$ cat src/rtl/pipeline_stall_controller.sv
// Pipeline hazard/stall controller: combinational write-enable/flush steering
// plus a memory-wait watchdog FSM and saturating stall/flush performance counters.
module pipeline_stall_controller #(
    parameter int unsigned WAIT_LIMIT = 64,
    parameter int unsigned CNT_W      = 32
) (
    input  logic             clk,
    input  logic             rst_n,
    input  logic             load_stall,
    input  logic             ex_branch_taken,
    input  logic             dmem_req,
    input  logic             dmem_ready,
    output logic             pc_we,
    output logic             ifid_we,
    output logic             ifid_flush,
    output logic             idex_we,
    output logic             idex_flush,
    output logic             exmem_we,
    output logic             memwb_bubble,
    output logic             mem_timeout,
    output logic [CNT_W-1:0] stall_cnt,
    output logic [CNT_W-1:0] flush_cnt
);

    typedef enum logic [1:0] {
        ST_RUN,
        ST_MEM_WAIT,
        ST_ERROR
    } state_t;

    localparam logic [7:0] LP_LIMIT = 8'(WAIT_LIMIT);

    state_t           r_state;
    logic [7:0]       r_wait_cnt;
    logic             r_mem_timeout;
    logic [CNT_W-1:0] r_stall_cnt;
    logic [CNT_W-1:0] r_flush_cnt;
    logic             w_freeze;

    assign w_freeze    = dmem_req & ~dmem_ready;
    assign mem_timeout = r_mem_timeout;
    assign stall_cnt   = r_stall_cnt;
    assign flush_cnt   = r_flush_cnt;

    // Reset, ERROR and a pending memory access all share the frozen output pattern.
    always_comb begin
        pc_we        = 1'b0;
        ifid_we      = 1'b0;
        ifid_flush   = 1'b0;
        idex_we      = 1'b0;
        idex_flush   = 1'b0;
        exmem_we     = 1'b0;
        memwb_bubble = 1'b1;
        if (rst_n && (r_state != ST_ERROR) && !w_freeze) begin
            memwb_bubble = 1'b0;
            idex_we      = 1'b1;
            exmem_we     = 1'b1;
            if (ex_branch_taken) begin
                pc_we      = 1'b1;
                ifid_we    = 1'b1;
                ifid_flush = 1'b1;
                idex_flush = 1'b1;
            end else if (load_stall) begin
                idex_flush = 1'b1;
            end else begin
                pc_we   = 1'b1;
                ifid_we = 1'b1;
            end
        end
    end

    always_ff @(posedge clk or negedge rst_n) begin
        if (!rst_n) begin
            r_state       <= ST_RUN;
            r_wait_cnt    <= '0;
            r_mem_timeout <= 1'b0;
            r_stall_cnt   <= '0;
            r_flush_cnt   <= '0;
        end else begin
            case (r_state)
                ST_RUN: begin
                    if (w_freeze) begin
                        r_state    <= ST_MEM_WAIT;
                        r_wait_cnt <= 8'd1;
                    end
                end
                ST_MEM_WAIT: begin
                    if (!w_freeze) begin
                        r_state    <= ST_RUN;
                        r_wait_cnt <= '0;
                    end else if (r_wait_cnt >= LP_LIMIT) begin
                        r_state       <= ST_ERROR;
                        r_mem_timeout <= 1'b1;
                    end else begin
                        r_wait_cnt <= r_wait_cnt + 8'd1;
                    end
                end
                ST_ERROR: r_state <= ST_ERROR;
                default:  r_state <= ST_RUN;
            endcase

            if (r_state != ST_ERROR) begin
                if (!pc_we && (r_stall_cnt != '1))
                    r_stall_cnt <= r_stall_cnt + CNT_W'(1);
                if (ifid_flush && (r_flush_cnt != '1))
                    r_flush_cnt <= r_flush_cnt + CNT_W'(1);
            end
        end
    end

endmodule
$ cat config.mk
export PLATFORM = asap7
export DESIGN_NAME = pipeline_stall_controller
export DESIGN_NICKNAME = d
export VERILOG_FILES = /design/src/rtl/pipeline_stall_controller.sv
export SDC_FILE = /design/constraint.sdc
export NUM_CORES = 1
export LEC_CHECK = 0
export ABC_AREA = 1
export BUFFER_PORTS_ARGS = -buffer_cell BUFx2_ASAP7_75t_R
export CORE_MARGIN = 0.75
export CORE_UTILIZATION = 40
export CORNER = BC
export DETAILED_ROUTE_END_ITERATION = 12
export PLACE_DENSITY_LB_ADDON = 0.2
export RECOVER_POWER = 25
export SETUP_SLACK_MARGIN = 30.0
export SYNTH_ARGS = -nofsm -noshare
export SYNTH_HDL_FRONTEND = slang
export SYNTH_SLANG_ARGS = --single-unit
$ cat constraint.sdc
# times in ps, capacitances in fF
create_clock -name clk -period 580 [get_ports clk]
set_clock_uncertainty 5 [all_clocks]
set_input_delay 116 -clock clk [delete_from_list [all_inputs] [get_ports clk]]
set_output_delay 116 -clock clk [all_outputs]
set_load 2 [all_outputs]
==> flow_summary.ini, run 1 <==
[outcome]
outcome = completed

[setup_path]
critPathLaunch = rst_n
slowest_stage = BUFx2
cpPeakStageDelay_ps = 39
crit_path_end_kind = output pin
critPathMostFrequentCell = BUFx2
crit_chain = BUFx2 > OAI21x1 > NOR3x2 > AO21x1 > BUFx2
cp-start-kind = input port
cp.required_ps = 459
timing.rr.start = stall_cnt[0]
cp.arrival_ps = 271
critPathKind = input port to output pin
cp_max_fo = 28

[placement]
dpl.cell_count = 958
dp_slack_ps = 176
gp_congestion = 0.572
hpwl_um = 1410
portBuffers = 77

[clock_tree]
ctsResizeCount = 0
insertion_delay_ps = 49
ctsHoldBuffers = 0
cts_sinks = 75
clkSlewWorstSetupHoldPaths_ps = 18
root_buffer = BUFx4
cts_tree = done
htree_levels = 3
cts_setup_buffers = 0
cts_buffers = 9
clockBufferDepth = 2

[sta]
worst_slack_ps = 188
tightest_slew_ps = 179
relSlewSlack_pct = 44.0
fmax_ghz = 2.55
period_share_pct = 67.6
fin_crit_ps = 392
fin_tns_setup_ps = 0
slew_violations = 0
setup_viol_count_final = 0
rsz0062_at_grt = no
finalHoldViolCount = 0

[routing]
ant_nets = 0
wl_m4_um = 103
firstDrtPassIters = 3
viasPerCell = 6.02
num_vias = 5865
route.detailed.drc = 0
drt_iter0_drc = 71
m3WireLength_um = 870
avgRoutedWirePerCell_um = 1.78
wl_m2_um = 722
totalWireLength_um = 1730

[yosys]
synthCells = 709
synth_seq_cells = 75
async_flop_share_pct = 100
synth_cell_types = 33
ys_seq_area_share_pct = 31.3
synth_ff_type = DFFASRHQNx1
synth_area_um2 = 90.9
yosysWarnings = 1
avgSynthCellArea_um2 = 0.128

[power]
peakVddDrop_uv = 1930
power_per_cell_area_mw_per_mm2 = 5240
power_leakage_nw = 53.6

[grt]
grt_pass1_wl_um = 2800
grt_pass1_vias = 5513
grt_max_degree = 51
grt_remaining_overflow = 0
grt.total_usage_pct = 7.93

[final_layout]
layoutNonFillerInstCount = 974
drive_above_1_share_pct = 25.3
final_util_pct = 46.1
final_nets = 865
antennaDiodeCount = 0
mostFrequentLayoutCells = NAND2x1 (144), NOR2x1 (133), INVx1 (98), BUFx2 (78)
area_growth_pct = 13.4
final_common_cell = NAND2x1

[run]
drv_cap = 0

[floorplanning]
io_pins = 78
core_um2 = 224
die_h_um = 16.6
fp.dieW_um = 16.6
start_util_pct = 40.6
dieArea_um2 = 275
std_cell_rows = 55

[min_path]
hold_path_class = flop to flop
holdCritStartpoint = r_wait_cnt[7]
-- critical path, delay by kind of cell --
family	cells	cell delay [ps]
buffers and inverters	2	54
AO/OA/AOI/OAI	2	50
AND/OR/NAND/NOR	1	37
-- Yosys cell counts (2+ instances only) --
cell,count,area (µm²)
NOR2x2,15,2.19
DFFASRHQNx1,75,28.4
AOI21x1,21,2.45
OR2x2,2,0.175
NAND2x1,144,12.6
XOR2x1,5,0.875
OA21x2,3,0.306
BUFx3,4,0.350
XOR2x2,37,5.93
AND2x2,26,2.27
INVx1,98,4.29
NOR2x1,133,11.6
OAI21x1,51,5.95
BUFx12f,3,0.787
BUFx6f,5,0.729
NAND3x1,7,1.12
BUFx2,3,0.219
AND3x1,4,0.350
NAND2x2,32,4.67
AO21x1,9,0.787
NOR3x1,20,3.21
-- state kept, by name, summed over array words and instances (netlist names) --
| signal | cells |
|---|---|
| r_state | 2 |
| mem_timeout | 1 |
| stall_cnt | 32 |
| r_wait_cnt | 8 |
| flush_cnt | 32 |
-- final timing paths --
check	end	slack, ps	cells past startpoint
hold / removal	r_wait_cnt[7]	36	1
setup reg to reg	stall_cnt[23]	270	8
max in group asynchronous	flush_cnt[26]	372	2
min in group asynchronous	stall_cnt[21]	72	1
hold reg to reg	r_wait_cnt[7]	36	1
setup / recovery	idex_flush	188	5
-- logic make-up (layout without fill, tap and decap cells) --
| group | after synthesis | in the layout | synth area share, % |
|---|---|---|---|
| AND/OR/NAND/NOR | 387 | 387 | 42.7 |
| buffers and inverters | 116 | 197 | 7.25 |
| AO/OA/AOI/OAI | 87 | 87 | 11.0 |
| flip-flops | 75 | 75 | 31.3 |
| XOR/XNOR | 43 | 43 | 7.67 |
| other | 1 | 75 | 0.0481 |
-- stage by stage --
| stage | instance area, µm² | total power, mW | hold slack, ps |
|---|---|---|---|
| 3_3_place_gp | 101 | 0.396 | 36.6 |
| 3_5_place_dp | 101 | 0.396 | 36.3 |
| 2_1_floorplan | 94.1 | 0.360 | 34.3 |
| 6_report | 103 | 0.540 | 36.2 |
| 4_1_cts | 103 | 0.546 | 36.7 |
| 5_1_grt | 103 | 0.562 | 38.4 |
-- power breakdown --
part | internal (mW) | switching [mW]
Clock | 0.0727 | 0.0772
Sequential | 0.162 | 0.0391
Combinational | 0.0799 | 0.110
Total | 0.314 | 0.226
-- layer usage --
| layer | share of wire, % | track usage, % | up-vias |
|---|---|---|---|
| M7 | 0 | 0 | - |
| M6 | 0 | 0 | 0 |
| M5 | 2.1 | 1.73 | 0 |
| M4 | 5.9 | 1.93 | 54 |
| M3 | 50 | 16.3 | 215 |
| M2 | 42 | 18.6 | 3238 |
| M1 | - | - | 2358 |
-- cell type report --
cell class	count	area, µm²
inverters	101	4.51
tie cells	75	3.28
flip-flops and latches	75	28.4
well taps	110	3.21
clock buffers	12	1.56
repair buffers	80	5.92
multi-input cells	517	55.8
clock inverters	4	0.365
fillers	1252	121
(Power assumes the default switching activity.)
==> run 2: changes to the inputs <==
--- a/config.mk
+++ b/config.mk
@@ -5,7 +5,7 @@
 export SDC_FILE = /design/constraint.sdc
 export NUM_CORES = 1
 export LEC_CHECK = 0
-export ABC_AREA = 1
+export ABC_AREA = 0
 export BUFFER_PORTS_ARGS = -buffer_cell BUFx2_ASAP7_75t_R
 export CORE_MARGIN = 0.75
 export CORE_UTILIZATION = 40
==> constraint.sdc (replaced) <==
# times in ps, capacitances in fF
create_clock -name clk -period 330 [get_ports clk]
set_clock_uncertainty 5 [all_clocks]
set_input_delay 66 -clock clk [delete_from_list [all_inputs] [get_ports clk]]
set_output_delay 66 -clock clk [all_outputs]
set_load 2 [all_outputs]
==> flow_summary.ini, run 2 <==
[setup_path]
crit_chain = INVx1 > AO221x1 > INVx1 > OA21x2 > BUFx2
cp_max_fo = 5
cp.arrival_ps = 211
cpPeakStageDelay_ps = 56
cp-start-kind = flop
slowest_stage = DFFASRHQNx1
r2r_setup_slack_ps = 53
r2r_end = flush_cnt[29]
crit_path_end_kind = output pin
critPathMostFrequentCell = INVx1
timing.rr.start = flush_cnt[1]
critPathKind = flop to output pin
r2r_cells = 6
cp.required_ps = 259

[grt]
grt_max_degree = 76
grt_remaining_overflow = 0
grt_pass1_vias = 3810
grt_pass1_wl_um = 1790
grt.total_usage_pct = 7.67

[yosys]
synthCells = 386
synth_cell_types = 30
avgSynthCellArea_um2 = 0.151
synth_top_area_share_pct = 48.9
yosys.area.top_type = DFFASRHQNx1
synth_seq_cells = 75
yosysMostFrequentCell = INVx1
synth_comb_area_leader = simple AND/OR/NAND/NOR gates
synth_commonest_cells = INVx1 (77), DFFASRHQNx1 (75), OR4x1 (43)
synth_area_um2 = 58.1
yosys.area_share.simple_pct = 24.5
yosysWarnings = 1
async_flop_share_pct = 100
synth_area_leaders = DFFASRHQNx1 (49%), XNOR2x2 (12%), OR4x1 (7.5%), INVx1 (5.8%), OR3x1 (4.8%)
synth_fa_ha_area_share_pct = 0
synth_ff_type = DFFASRHQNx1
synth_xor_area_share_pct = 13.4
synth_compound_area_share_pct = 6.47
ys_seq_area_share_pct = 48.9

[run]
drv_cap = 0

[final_layout]
final_common_cell = BUFx2
area_growth_pct = 22.3
fillers = 796
mostFrequentLayoutCells = BUFx2 (80), INVx1 (77), DFFASRHQNx1 (75), TIEHIx1 (75), OR4x1 (43)
drive_above_1_share_pct = 31.8
final_nets = 549
antennaDiodeCount = 0
final_util_pct = 49.7

[power]
finalPower_mw = 0.549
power_leakage_nw = 38.1
power_per_cell_area_mw_per_mm2 = 7720
peakVddDrop_uv = 2860

[min_path]
hold_depth = 1
holdCritStartpoint = mem_timeout
hold_path_class = flop to flop
hold-path-endpoint = mem_timeout

[sta]
slew_violations = 0
relSlewSlack_pct = 20.1
fmax_ghz = 3.55
finalHoldViolCount = 0
period_share_pct = 85.3
setup_viol_count_final = 0
fin_tns_setup_ps = 0
rsz0062_at_grt = no
hold_ws_ps = 33.1
tightest_slew_ps = 256
fin_crit_ps = 282
worst_slack_ps = 48.5

[floorplanning]
io_pins = 78
dieArea_um2 = 184
core_um2 = 143
fp.dieW_um = 13.6
std_cell_rows = 44
die_h_um = 13.6
start_util_pct = 40.6

[clock_tree]
cts_setup_buffers = 0
clockBufferDepth = 2
insertion_delay_ps = 47
cts_tree = done
cts_buffers = 9
htree_levels = 3
ctsResizeCount = 0
clkSlewWorstSetupHoldPaths_ps = 16
cts_sinks = 75
ctsHoldBuffers = 0
root_buffer = BUFx4

[placement]
portBuffers = 77
hpwl_um = 826
dp_slack_ps = 46.4
gp_congestion = 0.565

[routing]
firstDrtPassIters = 4
num_vias = 4048
drt_iter0_drc = 100
totalWireLength_um = 1100
ant_nets = 0
route.detailed.drc = 0
avgRoutedWirePerCell_um = 1.73
viasPerCell = 6.36

[outcome]
outcome = completed
## run 2: cell count changes after synthesis, moves of 36 or more
cell / previous run / this run
NAND2x1: 144 / 14
NOR2x1: 133 / 6
OAI21x1: 51 / 12
OR4x1: 0 / 43
XNOR2x2: 1 / 42
XOR2x2: 37 / 1
## run 2: metal layers
layer	wire (µm)	track usage, %	vias to the layer above
M7	0	0	-
M2	443	18.0	2248
M6	0	0	0
M4	91	2.39	57
M5	47	3.34	0
M3	517	14.1	220
M1	-	-	1523
## run 2: worst max-delay path by stage
| stage | slack, ps | to | start | depth (start not counted) |
|---|---|---|---|---|
| floorplan | 69 | flush_cnt[15] | dmem_ready | 6 |
| global placement | 47 | flush_cnt[15] | dmem_ready | 7 |
| detailed placement | 46 | flush_cnt[15] | dmem_ready | 7 |
| CTS | 47 | idex_flush | r_state[1] | 5 |
| global route | 38 | idex_flush | r_state[1] | 5 |
| finish | 48 | idex_flush | r_state[1] | 5 |
## run 2: worst max-delay path: cells and delay by family (launching register included)
family / cells / cell delay (ps)
buf+inv: 3 / 52
compound gates: 2 / 54
flops: 1 / 56
## run 2: logic make-up after synthesis
group	Yosys count
DFF	75
buffers and inverters	83
other	1
AOI/OAI and AO/OA	32
xor gates and xnor gates	48
and+or+nand+nor	147
## run 2: where the power goes
group / switching (mW) / internal (mW)
logic: 0.0260 / 0.0136
registers: 0.00698 / 0.240
clock network: 0.116 / 0.147
total: 0.149 / 0.400
## run 2: metrics by stage
step	instance area, µm²	instances
global route	71.1	636
detailed placement	69.2	620
CTS	71.2	636
global placement	69.2	620
finish	71.1	636
floorplan	61.4	460
## run 2: final cells by class
cell class | count | area, µm² | area share [%]
tie cells | 75 | 3.28 | 4.61
well taps | 88 | 2.57 | 3.61
repair buffers | 78 | 5.69 | 8.00
inverters | 77 | 3.37 | 4.74
multi-input cells | 227 | 25.8 | 36.3
clock buffers | 16 | 2.00 | 2.81
flip-flops and latches | 75 | 28.4 | 40.0
==> run 3: changes to the inputs <==
--- a/config.mk
+++ b/config.mk
@@ -13,7 +13,9 @@
 export DETAILED_ROUTE_END_ITERATION = 12
 export PLACE_DENSITY_LB_ADDON = 0.2
 export RECOVER_POWER = 25
+export REMOVE_ABC_BUFFERS = 1
 export SETUP_SLACK_MARGIN = 30.0
 export SYNTH_ARGS = -nofsm -noshare
 export SYNTH_HDL_FRONTEND = slang
 export SYNTH_SLANG_ARGS = --single-unit
+export TNS_END_PERCENT = 50
==> flow_summary.ini, run 3 (synthesis results as in run 2) <==
[final_layout]
mostFrequentLayoutCells = BUFx2 (79), INVx1 (77), DFFASRHQNx1 (75), TIEHIx1 (75), OR4x1 (43)
final_nets = 549
layoutNonFillerInstCount = 635
area_growth_pct = 22.3
regArea_um2 = 28.4
antennaDiodeCount = 0
finish.instance_area_um2 = 71.1
multiInputGateArea_um2 = 25.8
fillers = 789
final_common_cell = BUFx2
drive_above_1_share_pct = 31.6

[clock_tree]
insertion_delay_ps = 47
root_buffer = BUFx4
ctsResizeCount = 0
clkSlewWorstSetupHoldPaths_ps = 16
htree_levels = 3
cts_buffers = 9
cts_sinks = 75
cts_tree = done
cts_setup_buffers = 0
ctsHoldBuffers = 0
clockBufferDepth = 2

[floorplanning]
start_util_pct = 40.6
fp.dieW_um = 13.6
std_cell_rows = 44
die_h_um = 13.6
dieArea_um2 = 184
core_um2 = 143
io_pins = 78

[setup_path]
cp.arrival_ps = 214
critPathMostFrequentCell = INVx1
crit_path_end_kind = output pin
slowest_stage = DFFASRHQNx1
cp.required_ps = 259
critPathKind = flop to output pin
cp-start-kind = flop
cpPeakStageDelay_ps = 57
crit_chain = INVx1 > AO221x1 > INVx1 > OA21x2 > BUFx2
cp_max_fo = 5

[placement]
hpwl_um = 832
gp_congestion = 0.569
portBuffers = 77
dpl.cell_count = 620
dpl-instance-area_um2 = 69.2

[grt]
grt_pass1_vias = 3956
grt_pass1_wl_um = 1840
grt.total_usage_pct = 7.85
grt_remaining_overflow = 0
grt_max_degree = 76

[run]
drv_cap = 0

[min_path]
hold_path_class = flop to flop

[power]
power_per_cell_area_mw_per_mm2 = 7730
power_leakage_nw = 38.1
peakVddDrop_uv = 2500

[sta]
slew_violations = 0
period_share_pct = 86.3
fin_crit_ps = 285
rsz0062_at_grt = no
setup_viol_count_final = 0
tightest_slew_ps = 237
fmax_ghz = 3.51
finalHoldViolCount = 0
relSlewSlack_pct = 25.9
fin_tns_setup_ps = 0

[outcome]
outcome = completed

[routing]
m3WireLength_um = 517
viasPerCell = 6.38
firstDrtPassIters = 4
route.detailed.drc = 0
wl_m2_um = 451
ant_nets = 0
top_layer = M5
drt_iter0_drc = 97
wl_m4_um = 87
totalWireLength_um = 1100
avgRoutedWirePerCell_um = 1.73
num_vias = 4052
## run 3: changes by cell type in the layout (fill, tap and decap cells not counted), sizes merged
cell and change:
BUF -1
## run 3: power breakdown
part	internal, mW	switching [mW]	leakage, nW
sequential	0.240	0.00704	8.41
combinational	0.0136	0.0261	28.0
clock	0.150	0.113	1.64
## run 3: metal layers
layer  vias up  track usage (%)
M7           -                0
M6           0                0
M5           0             3.23
M4          56             2.46
M3         219             14.7
M2        2254             18.3
M1        1523                -
## run 3: through the flow
step	hold slack (ps)	total power [mW]	setup slack [ps]	util, %
5_1_grt	34.7	0.569	37.0	49.7
3_5_place_dp	32.1	0.293	46.1	48.4
3_3_place_gp	32.5	0.293	48.1	48.4
2_1_floorplan	31.0	0.277	68.6	-
6_report	32.7	0.550	45.2	49.7
4_1_cts	32.8	0.555	45.0	49.8
## run 3: path summary, 6_finish.rpt
| path | cells past startpoint | slack (ps) | end | from |
|---|---|---|---|---|
| worst min register to register | 1 | 33 | mem_timeout | mem_timeout |
| worst max register to register | 6 | 53 | flush_cnt[29] | flush_cnt[0] |
| worst max-delay path | 5 | 45 | idex_flush | r_state[1] |
| worst min-delay path | 1 | 33 | mem_timeout | mem_timeout |
| min in group asynchronous | 2 | 87 | r_wait_cnt[0] | rst_n |
| max in group asynchronous | 2 | 194 | stall_cnt[8] | rst_n |
## run 3: worst max-delay path: cells and delay by family (launching register included)
| family | cells | cell delay [ps] |
|---|---|---|
| flip-flops | 1 | 57 |
| buffers and inverters | 3 | 54 |
| AO/OA/AOI/OAI | 2 | 54 |
## run 3: cell type report
class                      count  share of cell area, %
clock buffer                  15                   2.79
timing repair buffer          78                   8.00
multi-input combinational    227                   36.3
sequential                    75                   40.0
tie                           75                   4.61
inverter                      77                   4.74
tap                           88                   3.61
